### src/rtl/mem_dump_reader.sv
// Memory readback engine: walks an inclusive address range over a synchronous read port
// and streams each word out on a valid/ready handshake. Optional running XOR via MEM_DUMP_CHECKSUM_EN.
module mem_dump_reader #(
   parameter int REG_WIDTH  = 8,
   parameter int MEM_DEPTH  = 256,
   parameter int ADDR_WIDTH = 8
) (
   input  logic                  clk,
   input  logic                  reset_n,
   input  logic                  start,
   input  logic [ADDR_WIDTH-1:0] start_addr,
   input  logic [ADDR_WIDTH-1:0] end_addr,
   input  logic                  abort,
   output logic                  mem_rd_en,
   output logic [ADDR_WIDTH-1:0] mem_addr,
   input  logic [REG_WIDTH-1:0]  mem_rd_data,
   output logic                  out_valid,
   input  logic                  out_ready,
   output logic [REG_WIDTH-1:0]  out_data,
   output logic [ADDR_WIDTH-1:0] out_addr,
   output logic                  out_last,
   output logic                  busy,
   output logic                  done,
   output logic                  err
`ifdef MEM_DUMP_CHECKSUM_EN
   ,
   output logic [REG_WIDTH-1:0]  checksum
`endif
);

   typedef enum logic [2:0] {
      S_IDLE,
      S_READ,
      S_WAIT,
      S_PRESENT,
      S_FINISH
   } state_t;

   // One extra bit so a depth equal to 2**ADDR_WIDTH is representable.
   localparam logic [ADDR_WIDTH:0] DEPTH_L = (ADDR_WIDTH + 1)'(MEM_DEPTH);

   state_t                state_q, state_d;
   logic [ADDR_WIDTH-1:0] cur_q, cur_d;
   logic [ADDR_WIDTH-1:0] end_q, end_d;
   logic [REG_WIDTH-1:0]  data_q, data_d;
   logic [ADDR_WIDTH-1:0] oaddr_q, oaddr_d;
   logic                  last_q, last_d;
   logic                  err_q, err_d;
   logic                  range_bad;
   logic                  handshake;
`ifdef MEM_DUMP_CHECKSUM_EN
   logic [REG_WIDTH-1:0]  csum_q, csum_d;
`endif

   assign range_bad = (start_addr > end_addr) || ({1'b0, end_addr} >= DEPTH_L);
   assign handshake = (state_q == S_PRESENT) && out_ready;

   always_comb begin
      state_d = state_q;
      cur_d   = cur_q;
      end_d   = end_q;
      data_d  = data_q;
      oaddr_d = oaddr_q;
      last_d  = last_q;
      err_d   = 1'b0;
`ifdef MEM_DUMP_CHECKSUM_EN
      csum_d  = csum_q;
`endif
      case (state_q)
         S_IDLE: begin
            if (start) begin
               if (range_bad) begin
                  err_d = 1'b1;
               end else begin
                  cur_d   = start_addr;
                  end_d   = end_addr;
                  state_d = S_READ;
`ifdef MEM_DUMP_CHECKSUM_EN
                  csum_d  = '0;
`endif
               end
            end
         end
         S_READ: begin
            state_d = S_WAIT;
         end
         S_WAIT: begin
            data_d  = mem_rd_data;
            oaddr_d = cur_q;
            last_d  = (cur_q == end_q);
            state_d = S_PRESENT;
         end
         S_PRESENT: begin
            if (handshake) begin
               if (last_q) begin
                  state_d = S_FINISH;
               end else begin
                  cur_d   = cur_q + ADDR_WIDTH'(1);
                  state_d = S_READ;
               end
            end
         end
         S_FINISH: begin
            state_d = S_IDLE;
         end
         default: begin
            state_d = S_IDLE;
         end
      endcase

      // A word accepted in the abort cycle still counts as transferred.
`ifdef MEM_DUMP_CHECKSUM_EN
      if (handshake) begin
         csum_d = csum_q ^ data_q;
      end
`endif
      if (abort && (state_q == S_READ || state_q == S_WAIT || state_q == S_PRESENT)) begin
         state_d = S_FINISH;
      end
   end

   always_ff @(posedge clk or negedge reset_n) begin
      if (!reset_n) begin
         state_q <= S_IDLE;
         cur_q   <= '0;
         end_q   <= '0;
         data_q  <= '0;
         oaddr_q <= '0;
         last_q  <= 1'b0;
         err_q   <= 1'b0;
`ifdef MEM_DUMP_CHECKSUM_EN
         csum_q  <= '0;
`endif
      end else begin
         state_q <= state_d;
         cur_q   <= cur_d;
         end_q   <= end_d;
         data_q  <= data_d;
         oaddr_q <= oaddr_d;
         last_q  <= last_d;
         err_q   <= err_d;
`ifdef MEM_DUMP_CHECKSUM_EN
         csum_q  <= csum_d;
`endif
      end
   end

   assign mem_rd_en = (state_q == S_READ);
   assign mem_addr  = cur_q;
   assign out_valid = (state_q == S_PRESENT);
   assign out_data  = data_q;
   assign out_addr  = oaddr_q;
   assign out_last  = last_q;
   assign busy      = (state_q != S_IDLE);
   assign done      = (state_q == S_FINISH);
   assign err       = err_q;
`ifdef MEM_DUMP_CHECKSUM_EN
   assign checksum  = csum_q;
`endif

endmodule

### config.mk
export PLATFORM = ihp-sg13g2
export DESIGN_NAME = mem_dump_reader
export DESIGN_NICKNAME = d
export VERILOG_FILES = /design/src/rtl/mem_dump_reader.sv
export SDC_FILE = /design/constraint.sdc
export NUM_CORES = 1
export LEC_CHECK = 0
export BUFFER_PORTS_ARGS = -buffer_cell sg13g2_buf_2
export CAP_MARGIN = 15
export CORE_MARGIN = 22
export CORE_UTILIZATION = 35
export CTS_BUF_LIST = sg13g2_buf_16
export DETAILED_ROUTE_END_ITERATION = 7
export PLACE_DENSITY_LB_ADDON = 0.05
export SYNTH_ARGS = -nofsm -noshare
export SYNTH_HDL_FRONTEND = slang
export SYNTH_SLANG_ARGS = --single-unit
### constraint.sdc
create_clock -name clk -period 3.4 [get_ports clk]
set_input_delay 0.68 -clock clk [delete_from_list [all_inputs] [get_ports clk]]
set_output_delay 0.68 -clock clk [all_outputs]
set_load 0.02 [all_outputs]
### ihp-sg13g2_excerpts/config.mk
# From ihp-sg13g2/config.mk (excerpt)
# The design's config.mk overrides what is set with ?=.
export DONT_USE_CELLS += \
sg13g2_lgcp_1 \
sg13g2_sighold \
sg13g2_slgcp_1 \
sg13g2_dfrbp_2
export MIN_ROUTING_LAYER    ?= Metal2
export MAX_ROUTING_LAYER    ?= Metal5
### ihp-sg13g2_excerpts/tech.lef
# From ihp-sg13g2/lef/sg13g2_tech.lef (excerpt)
LAYER Metal2
  TYPE ROUTING ;
  DIRECTION VERTICAL ;
  PITCH 0.48 ;
  WIDTH 0.20 ;
END Metal2
LAYER Metal3
  TYPE ROUTING ;
  DIRECTION HORIZONTAL ;
  PITCH 0.42 ;
  WIDTH 0.20 ;
END Metal3
LAYER Metal4
  TYPE ROUTING ;
  DIRECTION VERTICAL ;
  PITCH 0.48 ;
  WIDTH 0.20 ;
END Metal4
LAYER Metal5
  TYPE ROUTING ;
  DIRECTION HORIZONTAL ;
  PITCH 0.42 ;
  WIDTH 0.20 ;
END Metal5
# From ihp-sg13g2/lef/sg13g2_stdcell.lef (excerpt)
SITE CoreSite
  CLASS CORE ;
  SIZE 0.48 BY 3.78 ;
END CoreSite
### ihp-sg13g2_excerpts/setRC.tcl
# From ihp-sg13g2/setRC.tcl (excerpt)
# Resistance in kohm and capacitance in pF, per um of wire. Final timing uses extracted values instead.
set_layer_rc -layer Metal2 -resistance 2.53519E-03 -capacitance 1.69121E-04
set_layer_rc -layer Metal3 -resistance 1.54329E-03 -capacitance 1.82832E-04
set_layer_rc -layer Metal4 -resistance 6.31424E-04 -capacitance 1.66454E-04
set_layer_rc -layer Metal5 -resistance 6.84051E-04 -capacitance 8.57431E-05
set_wire_rc -signal -resistance 2.07259E-03 -capacitance 1.73072E-04
set_wire_rc -clock -resistance 2.48603E-03 -capacitance 1.44812E-04
### ihp-sg13g2_excerpts/cells.lib
/* Parts of the Liberty data used for synthesis and timing (excerpt, values as in the source).
   Cells: for some kinds of gate, the type with the most total area after synthesis of run 1. Some
   cells of the worst setup path after layout of run 1 are included. Delay tables are given for some
   arcs of that path. Everything else is left out. */
/* ihp-sg13g2/lib/sg13g2_stdcell_typ_1p20V_25C.lib */
library (sg13g2_stdcell_typ_1p20V_25C) {
  delay_model : table_lookup;
  capacitive_load_unit (1,pf);
  leakage_power_unit : "1pW";
  time_unit : "1ns";
  voltage_unit : "1V";
  nom_temperature : 25;
  nom_voltage : 1.2;
  operating_conditions (sg13g2_stdcell_typ_1p20V_25C) {
    process : 1;
    temperature : 25;
    voltage : 1.2;
  }
  lu_table_template (TIMING_DELAY_7x7ds1) {
    variable_1 : input_net_transition;
    variable_2 : total_output_net_capacitance;
  }
  cell (sg13g2_dfrbpq_1) {
    area : 48.9888;
    cell_leakage_power : 510.516;
    pin (Q) {
      direction : "output";
      function : "IQ";
      max_capacitance : 0.3;
    }
    pin (CLK) {
      direction : "input";
      capacitance : 0.00276968;
    }
    pin (D) {
      direction : "input";
      capacitance : 0.00141962;
    }
    pin (RESET_B) {
      direction : "input";
      capacitance : 0.00508666;
    }
    ff (IQ,IQN) {
      clear : "RESET_B'";
      clocked_on : "CLK";
      next_state : "D";
    }
  }
  cell (sg13g2_mux2_1) {
    area : 18.144;
    cell_leakage_power : 246.339;
    pin (X) {
      direction : "output";
      function : "(!S*A0)+(S*A1)";
      max_capacitance : 0.3;
    }
    pin (A0) {
      direction : "input";
      capacitance : 0.00278055;
    }
    pin (A1) {
      direction : "input";
      capacitance : 0.00288461;
    }
    pin (S) {
      direction : "input";
      capacitance : 0.00505031;
    }
  }
  cell (sg13g2_nor4_1) {
    area : 10.8864;
    pin (Y) {
      direction : "output";
      function : "!(A+B+C+D)";
      max_capacitance : 0.3;
      timing () {
        related_pin : "A";
        timing_sense : negative_unate;
        timing_type : combinational;
        cell_fall (TIMING_DELAY_7x7ds1) {
          index_1 ("0.0186, 0.0966, 0.174, 0.3294, 0.6408, 1.263, 2.5074");
          index_2 ("0.001, 0.0234, 0.039, 0.0648, 0.108, 0.18, 0.3");
          values ( \
            "0.0294734, 0.0841917, 0.119816, 0.177803, 0.274208, 0.433464, 0.698707", \
            "0.0639679, 0.132061, 0.169319, 0.227839, 0.323972, 0.483365, 0.748641", \
            "0.0853392, 0.169681, 0.212343, 0.274989, 0.373014, 0.532601, 0.797601", \
            "0.115183, 0.227509, 0.280533, 0.355679, 0.464261, 0.629358, 0.894887", \
            "0.155886, 0.312346, 0.384369, 0.481438, 0.615874, 0.806098, 1.08838", \
            "0.207717, 0.431907, 0.533237, 0.666376, 0.84762, 1.08909, 1.42532", \
            "0.26851, 0.585611, 0.733777, 0.926974, 1.1774, 1.51108, 1.94764" \
          );
        }
      }
    }
    pin (A) {
      direction : "input";
      capacitance : 0.00298675;
    }
    pin (B) {
      direction : "input";
      capacitance : 0.003003;
    }
    pin (C) {
      direction : "input";
      capacitance : 0.00297233;
    }
    pin (D) {
      direction : "input";
      capacitance : 0.00283259;
    }
  }
  cell (sg13g2_or2_1) {
    area : 9.072;
    pin (X) {
      direction : "output";
      function : "(A+B)";
      max_capacitance : 0.3;
      timing () {
        related_pin : "B";
        timing_sense : positive_unate;
        timing_type : combinational;
        cell_fall (TIMING_DELAY_7x7ds1) {
          index_1 ("0.0186, 0.0966, 0.174, 0.3294, 0.6408, 1.263, 2.5074");
          index_2 ("0.001, 0.0234, 0.039, 0.0648, 0.108, 0.18, 0.3");
          values ( \
            "0.0860163, 0.150795, 0.186651, 0.244755, 0.340859, 0.500857, 0.767174", \
            "0.117977, 0.183621, 0.219802, 0.277703, 0.373874, 0.533891, 0.800031", \
            "0.140645, 0.207804, 0.244218, 0.302437, 0.398807, 0.558768, 0.825166", \
            "0.173712, 0.24389, 0.280525, 0.338969, 0.435678, 0.595908, 0.862273", \
            "0.219241, 0.296161, 0.333912, 0.39195, 0.488291, 0.648049, 0.914875", \
            "0.278542, 0.368128, 0.406942, 0.465618, 0.561354, 0.720658, 0.987016", \
            "0.355177, 0.464747, 0.507278, 0.568846, 0.667107, 0.827075, 1.09223" \
          );
        }
      }
    }
    pin (A) {
      direction : "input";
      capacitance : 0.00246875;
    }
    pin (B) {
      direction : "input";
      capacitance : 0.00229712;
    }
  }
  cell (sg13g2_xor2_1) {
    area : 14.5152;
    cell_leakage_power : 184.817;
    pin (X) {
      direction : "output";
      function : "(A^B)";
      max_capacitance : 0.3;
    }
    pin (A) {
      direction : "input";
      capacitance : 0.00574527;
    }
    pin (B) {
      direction : "input";
      capacitance : 0.00513561;
    }
  }
}
## The excerpt's cells in the synthesized netlist of run 1

Instances and area:

| cell | number | area of all instances (µm²) |
|---|---|---|
| dfrbpq_1 | 37 | 1,812.6 |
| mux2_1 | 24 | 435.5 |
| xor2_1 | 16 | 232.2 |
| nor4_1 | 10 | 108.9 |
| or2_1 | 3 | 27.2 |
| other types (24) | 144 | 1,340.8 |
| all cells | 234 | 3,957.2 |

## Slew, load and delay along the final worst setup path of run 1

Loads are pin plus wire capacitance. Wire resistance can move a delay away from a plain table lookup.

| start of the path | value |
|---|---|
| path kind | input to register |
| input arrival | 0.6800 ns |

Arcs:

| cell | pins | edges | wire delay to the input (ns) | input slew (ns) | load (pF) | cell delay (ns) | arrival at the output (ns) |
|---|---|---|---|---|---|---|---|
| buf_2 | A -> X | fall -> fall | 0.0000 | 0.0001 | 0.0225 | 0.0811 | 0.7611 |
| xor2_1 | A -> X | fall -> fall | 0.0002 | 0.0457 | 0.0054 | 0.1100 | 0.8713 |
| nor4_1 | A -> Y | fall -> rise | 0.0000 | 0.0553 | 0.0101 | 0.2364 | 1.1077 |
| nor4_1 | A -> Y | rise -> fall | 0.0001 | 0.2216 | 0.0062 | 0.1163 | 1.2241 |
| or2_1 | B -> X | fall -> fall | 0.0000 | 0.0766 | 0.0340 | 0.1991 | 1.4232 |
| o21ai_1 | A2 -> Y | fall -> rise | 0.0005 | 0.1164 | 0.0217 | 0.2480 | 1.6717 |
| buf_1 | A -> X | rise -> rise | 0.0002 | 0.2452 | 0.0376 | 0.2246 | 1.8965 |
| mux2_1 | S -> X | rise -> fall | 0.0007 | 0.1593 | 0.0020 | 0.1922 | 2.0894 |

| at the end point | value |
|---|---|
| data arrival time | 2.0895 ns |
| required time | 3.4409 ns |
| slack | 1.3514 ns |

==> flow_summary_export.csv, run 1 <==
group,metric,value,unit
run_status,status,"completed",
floorplan,placementRows,27,
power_and_ir_drop,swShare,28.6,%
synth,synth_top_area_share,45.8,%
drt,vias,1798,
power_and_ir_drop,internal-power,1.60,mW
grt,grt_max_degree,9,
floorplan,coreArea,10800,µm²
drt,post-route-drc-count,0,
sta,max_freq,0.488,GHz
synth,synth_flop_cell,"dfrbpq_1",
place,gp_congestion,0.473,
synth,syn_area_per_cell,16.9,µm²
clock_tree,clkLatencyLatePin,0.16,ns
sta,hold_viol_final,0,
worst_setup_path,cpMaxStageDelayCell,"o21ai_1",
place,placed_area,4470,µm²
floorplan,taps,0,
min_path,hp-class,"flip-flop to flip-flop",
synth,synth_cells,234,
worst_setup_path,r2r_slack,1.76,ns
floorplan,die_h,150,µm
clock_tree,cts_resized,0,
floorplan,die_w,150,µm
power_and_ir_drop,power_density,457,nW/µm²
min_path,hold_start,"state_q[2]$_DFFE_PN0P_",
worst_setup_path,reg2reg_to,"mem_addr[7]$_DFFE_PN0P_",
clock_tree,ctsHoldBuffers,0,
sta,rsz0062_at_grt,"false",
clock_tree,cts_tree,"done",
floorplan,die_area,22600,µm²
worst_setup_path,reg2reg_depth,7,
grt,metal4_usage,0,%
clock_tree,clkTransAtPathRegs,0.02,ns
drt,drtPass1Iterations,4,
sta,slew_violations,0,
clock_tree,postCtsSetupBuffers,0,
synth,synth_fp_nets,263,
worst_setup_path,end_kind,"flip-flop",
sta,setup-tns-final,0,ns
grt,antenna_found_initial,0,
power_and_ir_drop,finalPower,2.24,mW
worst_setup_path,crit_type,"input port to flip-flop",
sta,setup_viol,0,
grt,grt.total_usage,5.59,%
synth,synth-seq-cells,37,
clock_tree,root_buffer,"buf_16",
final_layout,diodes,0,
drt,wl,8.86,mm
worst_setup_path,path_common_cell,"nor4_1",
grt,grt_pass1_vias,1950,
final_layout,drive_above_1_share,22.5,%
sta,timing.final.crit_share,60.3,%
synth,synth_top_area_cell,"dfrbpq_1",
synth,netlist_top_cells_area,"dfrbpq_1 46%, mux2_1 11%, xor2_1 5.9%",
power_and_ir_drop,power_frac_clock,23.8,%
worst_setup_path,crit_required,3.44,ns
drt,vias_per_cell,5.86,
power_and_ir_drop,p_sw,0.640,mW
job,cap_violations,0,
synth,yosysSeqAreaShare,45.8,%
floorplan,start_util,36.6,%
min_path,hold_end,"state_q[0]$_DFFE_PN0P_",
drt,antenna_left,0,
floorplan,io_pins,59,
grt,grt_first_pass_wirelength,13.3,mm
grt,grt-ovfl-total,0,
synth,ys_warn_count,1,
grt,grt.busiest_layer,"Metal2",
worst_setup_path,r2r_start,"state_q[0]$_DFFE_PN0P_",
place,post-dp-hpwl,7.10,mm
synth,yosys-top-cells-count,"37 x dfrbpq_1, 24 x mux2_1, 23 x o21ai_1, 16 x nor2_1, 16 x xor2_1",
synth,synth.most_common_cell,"dfrbpq_1",
final_layout,syn2layout_area_growth,23.6,%
sta,drv_fanout,0,
clock_tree,numCtsBuffers,9,
synth,syn_area,3960,µm²
place,placement.io_buffers,58,
clock_tree,clk_path_buf_depth,2,
sta,worstMarginPinSlew,0.334,ns
power_and_ir_drop,ir_worst_vdd,0.00440,V
sta,slew_headroom,86.7,%
clock_tree,h-tree-depth,3,
worst_setup_path,cp-start-kind,"input port",
power_and_ir_drop,combPwrFrac,32.3,%
power_and_ir_drop,leakage,398,nW
drt,wire_per_inst,28.9,µm
clock_tree,cts_num_sinks,37,
sta,period_needed,2.05,ns
final_layout,fin_nets,335,
final_layout,final_area,4890,µm²
worst_setup_path,critical-path-max-stage-delay,0.25,ns
power_and_ir_drop,seqPwrFrac,43.9,%
grt,grtUsagemetal3,8.87,%
min_path,hold_path_depth,1,
worst_setup_path,worstPathCellList,"buf_2, xor2_1, nor4_1, nor4_1, or2_1, o21ai_1, buf_1, mux2_1",
synth,ys_types,29,
sta,fin_worst_skew,0.00203,ns
grt,grt_util_metal2,14.1,%
worst_setup_path,crit_arrival,2.09,ns
drt,first_iter_violations,114,
worst_setup_path,path_max_fanout,8,
[critical path: cells and delay by family]
kind | cells | cell delay (ns)
xor+xnor | 1 | 0.11
buf+inv | 2 | 0.30
simple gates | 3 | 0.56
compound gates | 1 | 0.25
mux | 1 | 0.19
[placed cells by master, fill, tap and decap left out, types with 3 or more instances in the layout]
master | Yosys | layout
buf_2 | 3 | 58
dfrbpq_1 | 37 | 37
mux2_1 | 24 | 24
o21ai_1 | 23 | 23
inv_1 | 14 | 17
nor2_1 | 16 | 16
xor2_1 | 16 | 16
buf_1 | 8 | 16
nand2b_1 | 13 | 13
nor4_1 | 10 | 10
a21oi_1 | 9 | 9
nand2_1 | 9 | 9
buf_16 | 0 | 9
nand3_1 | 8 | 8
nor3_1 | 5 | 5
nor2b_1 | 5 | 5
a221oi_1 | 4 | 4
and3_1 | 4 | 4
or4_1 | 4 | 4
nand3b_1 | 3 | 3
or2_1 | 3 | 3
a21o_1 | 3 | 3
and4_1 | 3 | 3
[cell type report]
class,instances,area (µm²)
flip-flops and latches,37,1810
clock inverters,3,16.3
clock buffers,9,408
fillers,672,5930
inverters,14,76.2
multi-input cells,170,1940
repair buffers,74,642
[power by group through the flow]
stage               clock network [mW]  registers (mW)  logic (mW)
global route                     0.557            1.00       0.794
floorplan                            0            1.03       0.429
finish                           0.533           0.982       0.722
detailed placement                   0           0.991       0.730
CTS                              0.541           0.988       0.732
global placement                     0           0.991       0.738
[how the worst max path moves through the flow]
stage | startpoint | to | depth (start not counted)
after floorplan | start_addr[4] | end_q[0]$_DFFE_PN0P_ | 8
after global placement | start_addr[4] | end_q[4]$_DFFE_PN0P_ | 8
after detailed placement | start_addr[4] | end_q[5]$_DFFE_PN0P_ | 8
after CTS | start_addr[4] | end_q[5]$_DFFE_PN0P_ | 8
after global routing | start_addr[4] | end_q[6]$_DFFE_PN0P_ | 8
final | start_addr[4] | end_q[5]$_DFFE_PN0P_ | 8
[sequential cells by signal, summed over array words and instances, names as in the netlist]
register and count:
out_addr 8, state_q 3, end_q 8, out_last 1, mem_addr 8, err 1
out_data 8
[per-layer routing]
metal | vias to the layer above | part of all wire (%) | routed length, µm
Metal1 | 995 | - | -
Metal2 | 792 | 56 | 4940
Metal3 | 11 | 44 | 3890
Metal4 | 0 | 0.35 | 31
Metal5 | - | 0 | 0
[cells by family after synthesis]
| kind of cell | after synthesis | synth area share [%] |
|---|---|---|
| and+or+nand+nor | 90 | 22.0 |
| AOI/OAI and AO/OA | 40 | 10.0 |
| DFF | 37 | 45.8 |
| buffers and inverters | 27 | 5.27 |
| muxes | 24 | 11.0 |
| xor gates and xnor gates | 16 | 5.87 |
[stage by stage]
step	instances	hold slack (ns)	util, %	setup WS (ns)
global placement	295	0.295	41.3	1.20
global route	307	0.322	45.2	1.23
finish	307	0.299	45.2	1.35
floorplan	234	0.307	-	1.64
detailed placement	295	0.293	41.3	1.18
CTS	307	0.298	45.2	1.35
No activity file was read; power rests on OpenSTA's default activity.
==> run 2, diff against run 1 <==
ABC_AREA = 1   (was not set)
clock period = 1.94 ns   (was 3.4 ns; I/O delays follow)
==> flow_summary_export.csv, run 2 <==
group,metric,value,unit
clock_tree,numCtsBuffers,9,
worst_setup_path,critical-path-max-stage-delay,0.23,ns
grt,grt_first_pass_wirelength,11.6,mm
floorplan,die_h,146,µm
sta,fin_worst_skew,0.00235,ns
power_and_ir_drop,power_density,837,nW/µm²
floorplan,die_w,146,µm
final_layout,regArea,1810,µm²
worst_setup_path,r2r_start,"state_q[1]$_DFFE_PN0P_",
synth,yosysSeqAreaShare,50.1,%
sta,rsz0062_at_grt,"false",
drt,antenna_left,0,
worst_setup_path,crit_required,1.55,ns
synth,synth_top_area_share,50.1,%
worst_setup_path,cp-start-kind,"flip-flop",
final_layout,diodes,0,
clock_tree,root_buffer,"buf_16",
synth,netlist_top_cells_area,"dfrbpq_1 50%, nand2_1 11%, mux2_1 5.5%",
worst_setup_path,reg2reg_to,"mem_addr[7]$_DFFE_PN0P_",
sta,setup_viol,0,
grt,grt.total_usage,5.09,%
synth,synth-seq-cells,37,
synth,synth_fp_nets,268,
worst_setup_path,path_max_fanout,7,
final_layout,syn2layout_area_growth,28.0,%
clock_tree,ctsHoldBuffers,0,
place,placement.io_buffers,58,
worst_setup_path,worstPathCellList,"inv_4, nor3_2, buf_1, buf_2",
grt,grt-ovfl-total,0,
min_path,hold_start,"end_q[4]$_DFFE_PN0P_",
place,gp_congestion,0.512,
synth,ys_types,23,
synth,syn_area_per_cell,15.1,µm²
min_path,hold_end,"end_q[4]$_DFFE_PN0P_",
sta,worstMarginPinSlew,0.277,ns
final_layout,final_cell_mix,"58 x buf_2, 56 x nand2_1, 37 x dfrbpq_1",
sta,slew_headroom,89.0,%
worst_setup_path,crit_arrival,1.00,ns
synth,synth.most_common_cell,"nand2_1",
min_path,hold_path_depth,2,
clock_tree,cts_resized,0,
worst_setup_path,r2r_slack,0.65,ns
drt,vias_per_cell,5.25,
sta,setup-tns-final,0,ns
drt,wl,7.47,mm
grt,grt_max_degree,9,
clock_tree,h-tree-depth,3,
floorplan,start_util,36.3,%
worst_setup_path,crit_type,"flip-flop to primary output",
place,post-dp-hpwl,6.16,mm
worst_setup_path,end_kind,"primary output",
clock_tree,cts_num_sinks,37,
floorplan,coreArea,9950,µm²
min_path,hp-class,"flip-flop to flip-flop",
sta,max_freq,0.718,GHz
synth,yosys-top-cells-count,"56 x nand2_1, 37 x dfrbpq_1, 27 x inv_1, 20 x nand3_1, 20 x o21ai_1",
sta,hold_viol_final,0,
drt,drtPass1Iterations,4,
grt,antenna_found_initial,0,
final_layout,layout_commonest_cell,"buf_2",
clock_tree,postCtsSetupBuffers,0,
worst_setup_path,reg2reg_depth,9,
clock_tree,cts_tree,"done",
sta,drv_fanout,0,
worst_setup_path,cp_num_buf_inv,3,
final_layout,drive_above_1_share,25.4,%
job,cap_violations,0,
floorplan,placementRows,26,
floorplan,io_pins,59,
worst_setup_path,critical-path-top-delay-family,"buffers and inverters",
drt,vias,1676,
clock_tree,clkTransAtPathRegs,0.02,ns
sta,fin_hold_ws,0.294,ns
worst_setup_path,cpMaxStageDelayCell,"dfrbpq_1",
grt,grt_pass1_vias,1811,
synth,synth_flop_cell,"dfrbpq_1",
floorplan,taps,0,
sta,timing.final.crit_share,71.8,%
final_layout,fin_nets,347,
floorplan,die_area,21200,µm²
synth,ys_warn_count,1,
synth,syn_area,3620,µm²
power_and_ir_drop,ir_worst_vdd,0.00552,V
final_layout,multi_input_area,1570,µm²
clock_tree,clk_path_buf_depth,2,
final_layout,utilization,46.5,%
drt,wire_per_inst,23.4,µm
drt,first_iter_violations,50,
sta,period_needed,1.39,ns
clock_tree,clkLatencyLatePin,0.16,ns
synth,synth_top_area_cell,"dfrbpq_1",
sta,slew_violations,0,
power_and_ir_drop,leakage,359,nW
synth,synth_cells,239,
drt,post-route-drc-count,0,
final_layout,fillCellCount,613,
run_status,status,"completed",
[run 2: cells by family (layout without fill, tap and decap cells)]
kind of cell,after synthesis,after routing,synth area share [%]
and+or+nand+nor,112,112,25.5
DFF,37,37,50.1
buffers and inverters,36,116,6.37
AOI/OAI and AO/OA,32,32,8.03
xor gates and xnor gates,11,11,4.42
muxes,11,11,5.52
[run 2: area by class of cell]
class                           instances  share of cell area (%)
Clock buffer                            9                    8.82
Clock inverter                          3                   0.353
Inverter                               31                    3.96
Multi-Input combinational cell        166                    34.0
Sequential cell                        37                    39.2
Timing Repair Buffer                   73                    13.7
[run 2: metrics by stage]
step | setup WS [ns] | instance area (µm²) | cells | power [mW]
6_report | 0.548 | 4630 | 319 | 3.88
5_1_grt | 0.459 | 4630 | 319 | 4.10
4_1_cts | 0.548 | 4630 | 319 | 3.92
3_5_place_dp | 0.430 | 4200 | 307 | 2.98
3_3_place_gp | 0.442 | 4200 | 307 | 2.98
2_1_floorplan | 0.727 | 3620 | 239 | 2.52
[run 2: worst max path at each step]
stage                                 startpoint                       to  slack (ns)  depth (start not counted)
final                     state_q[1]$_DFFE_PN0P_                out_valid        0.55                          4
after global routing      state_q[1]$_DFFE_PN0P_                out_valid        0.46                          4
after CTS                 state_q[1]$_DFFE_PN0P_                out_valid        0.55                          4
after detailed placement           start_addr[7]  mem_addr[2]$_DFFE_PN0P_        0.43                         12
after global placement               end_addr[7]  mem_addr[0]$_DFFE_PN0P_        0.44                         12
after floorplan                      end_addr[6]   state_q[1]$_DFFE_PN0P_        0.73                         12
[run 2: where the power goes]
part           internal [mW]  switching, mW
clock network          0.677          0.256
registers               1.54          0.194
logic                  0.528          0.676
total                   2.75           1.13
[run 2: worst reg2reg max path, stage delays in order (launching register included)]
cell,delay [ns]
dfrbpq_1,0.23
inv_4,0.05
nor3_2,0.22
inv_2,0.11
o21ai_1,0.15
nor2_2,0.07
buf_1,0.13
nand2_2,0.11
nand2_1,0.07
nand2_1,0.04
[run 2: layer usage]
metal	wire [µm]	GRT usage [%]
Metal2	3880	12.4
Metal4	120	0
Metal5	0	0
Metal3	3470	8.44
==> run 3, diff against run 2 <==
ABC_AREA = 0   (was 1)
clock period = 1.3 ns   (was 1.94 ns; I/O delays follow)
==> flow_summary_export.csv, run 3 (synthesis gave the netlist of run 1 again) <==
group,metric,value,unit
final_layout,diodes,0,
drt,wl,9.45,mm
floorplan,die_h,150,µm
final_layout,drive_above_1_share,24.2,%
drt,first_iter_violations,68,
clock_tree,numCtsBuffers,9,
clock_tree,clkLatencyLatePin,0.16,ns
place,post-dp-hpwl,7.58,mm
final_layout,syn2layout_area_growth,39.1,%
sta,fin_worst_skew,0.00397,ns
drt,vias_per_cell,5.58,
worst_setup_path,crit_type,"input port to flip-flop",
power_and_ir_drop,ir_worst_vdd,0.00828,V
sta,hold_viol_final,0,
min_path,hold_end,"state_q[1]$_DFFE_PN0P_",
final_layout,fillCellCount,637,
sta,slew_violations,0,
grt,grt_first_pass_wirelength,14.2,mm
sta,timing.final.crit_share,98.9,%
floorplan,die_w,150,µm
drt,drtPass1Iterations,4,
place,gp_congestion,0.474,
worst_setup_path,reg2reg_to,"mem_addr[6]$_DFFE_PN0P_",
sta,drv_fanout,0,
drt,wire_per_inst,26.3,µm
floorplan,io_pins,59,
sta,setup_viol,0,
final_layout,fin_nets,387,
final_layout,final_cell_mix,"64 x buf_2, 53 x buf_1, 37 x dfrbpq_1",
clock_tree,h-tree-depth,3,
job,cap_violations,0,
power_and_ir_drop,leakage,371,nW
worst_setup_path,crit_required,1.34,ns
sta,worstMarginPinSlew,0.231,ns
min_path,hp-class,"input port to flip-flop",
drt,antenna_left,0,
grt,grt_max_degree,9,
clock_tree,root_buffer,"buf_16",
clock_tree,cts_tree,"done",
drt,post-route-drc-count,0,
place,placed_area,4900,µm²
floorplan,placementRows,27,
floorplan,coreArea,10800,µm²
final_layout,layout_commonest_cell,"buf_2",
grt,grt-ovfl-total,0,
worst_setup_path,reg2reg_depth,6,
worst_setup_path,cp-start-kind,"input port",
power_and_ir_drop,power_density,1110,nW/µm²
sta,setup-tns-final,0,ns
grt,grt.total_usage,5.87,%
sta,period_needed,1.29,ns
floorplan,start_util,36.6,%
worst_setup_path,path_max_fanout,8,
sta,max_freq,0.778,GHz
place,placement.io_buffers,58,
sta,layout_setup_ws,0.0142,ns
clock_tree,clk_path_buf_depth,2,
final_layout,regArea,1810,µm²
power_and_ir_drop,finalPower,6.09,mW
clock_tree,clkTransAtPathRegs,0.02,ns
grt,grt_pass1_vias,2229,
worst_setup_path,r2r_start,"state_q[0]$_DFFE_PN0P_",
clock_tree,cts_num_sinks,37,
floorplan,die_area,22600,µm²
grt,antenna_found_initial,0,
min_path,hold_start,"abort",
worst_setup_path,crit_arrival,1.33,ns
min_path,hold_path_depth,2,
sta,slew_headroom,90.8,%
final_layout,multi_input_area,1960,µm²
worst_setup_path,r2r_slack,0.11,ns
final_layout,final_area,5500,µm²
floorplan,taps,0,
place,place_worst_setup_slack,-0.169,ns
worst_setup_path,end_kind,"flip-flop",
drt,vias,2004,
sta,rsz0062_at_grt,"true",
run_status,status,"completed",
## run 3: power by group
| part | internal (mW) | total, mW | switching (mW) |
|---|---|---|---|
| Clock | 1.01 | 1.41 | 0.402 |
| Sequential | 2.27 | 2.49 | 0.219 |
| Combinational | 1.06 | 2.18 | 1.12 |
| Total | 4.35 | 6.09 | 1.74 |
## run 3: layout make-up
| class | instances | share of cell area, % |
|---|---|---|
| clock inverter | 3 | 0.297 |
| clock buffer | 9 | 7.42 |
| sequential | 37 | 32.9 |
| timing repair buffer | 126 | 22.4 |
| multi-input combinational | 170 | 35.6 |
| inverter | 14 | 1.38 |
## run 3: critical path: stages
cell and delay [ns]:
buf_16 0.06, xor2_1 0.11, nor4_2 0.20, nor4_2 0.08, or2_1 0.14, o21ai_1 0.18, buf_8 0.14, mux2_1 0.16
## run 3: what timing repair did
item | in CTS | in global routing
gates resized for setup | 0 | 11
endpoints found under the setup margin | 0 | 18
setup buffers | 0 | 4
hold buffers | 0 | 0
## run 3: worst max-delay path by stage
stage | start | end | slack (ns) | cells after the start
after global routing | start_addr[7] | end_q[5]$_DFFE_PN0P_ | -0.05 | 8
after CTS | start_addr[4] | end_q[6]$_DFFE_PN0P_ | 0.009 | 8
final | start_addr[7] | end_q[6]$_DFFE_PN0P_ | 0.01 | 8
after floorplan | state_q[1]$_DFFE_PN0P_ | mem_addr[7]$_DFFE_PN0P_ | 0.003 | 8
after detailed placement | start_addr[4] | end_q[6]$_DFFE_PN0P_ | -0.17 | 8
after global placement | start_addr[4] | end_q[4]$_DFFE_PN0P_ | -0.15 | 8
## run 3: through the flow
| stage | utilization (%) | cells | hold slack [ns] |
|---|---|---|---|
| 5_1_grt | 50.8 | 359 | 0.255 |
| 4_1_cts | 49.2 | 355 | 0.238 |
| 3_3_place_gp | 45.3 | 343 | 0.307 |
| 2_1_floorplan | - | 234 | 0.307 |
| 3_5_place_dp | 45.3 | 343 | 0.309 |
| 6_report | 50.8 | 359 | 0.246 |
## run 3: layer usage
metal	wire length, µm	vias to the layer above	track usage [%]
Metal1	-	1096	-
Metal2	4980	894	14.1
Metal3	4420	12	9.87
Metal4	31	2	0
Metal5	10	-	0
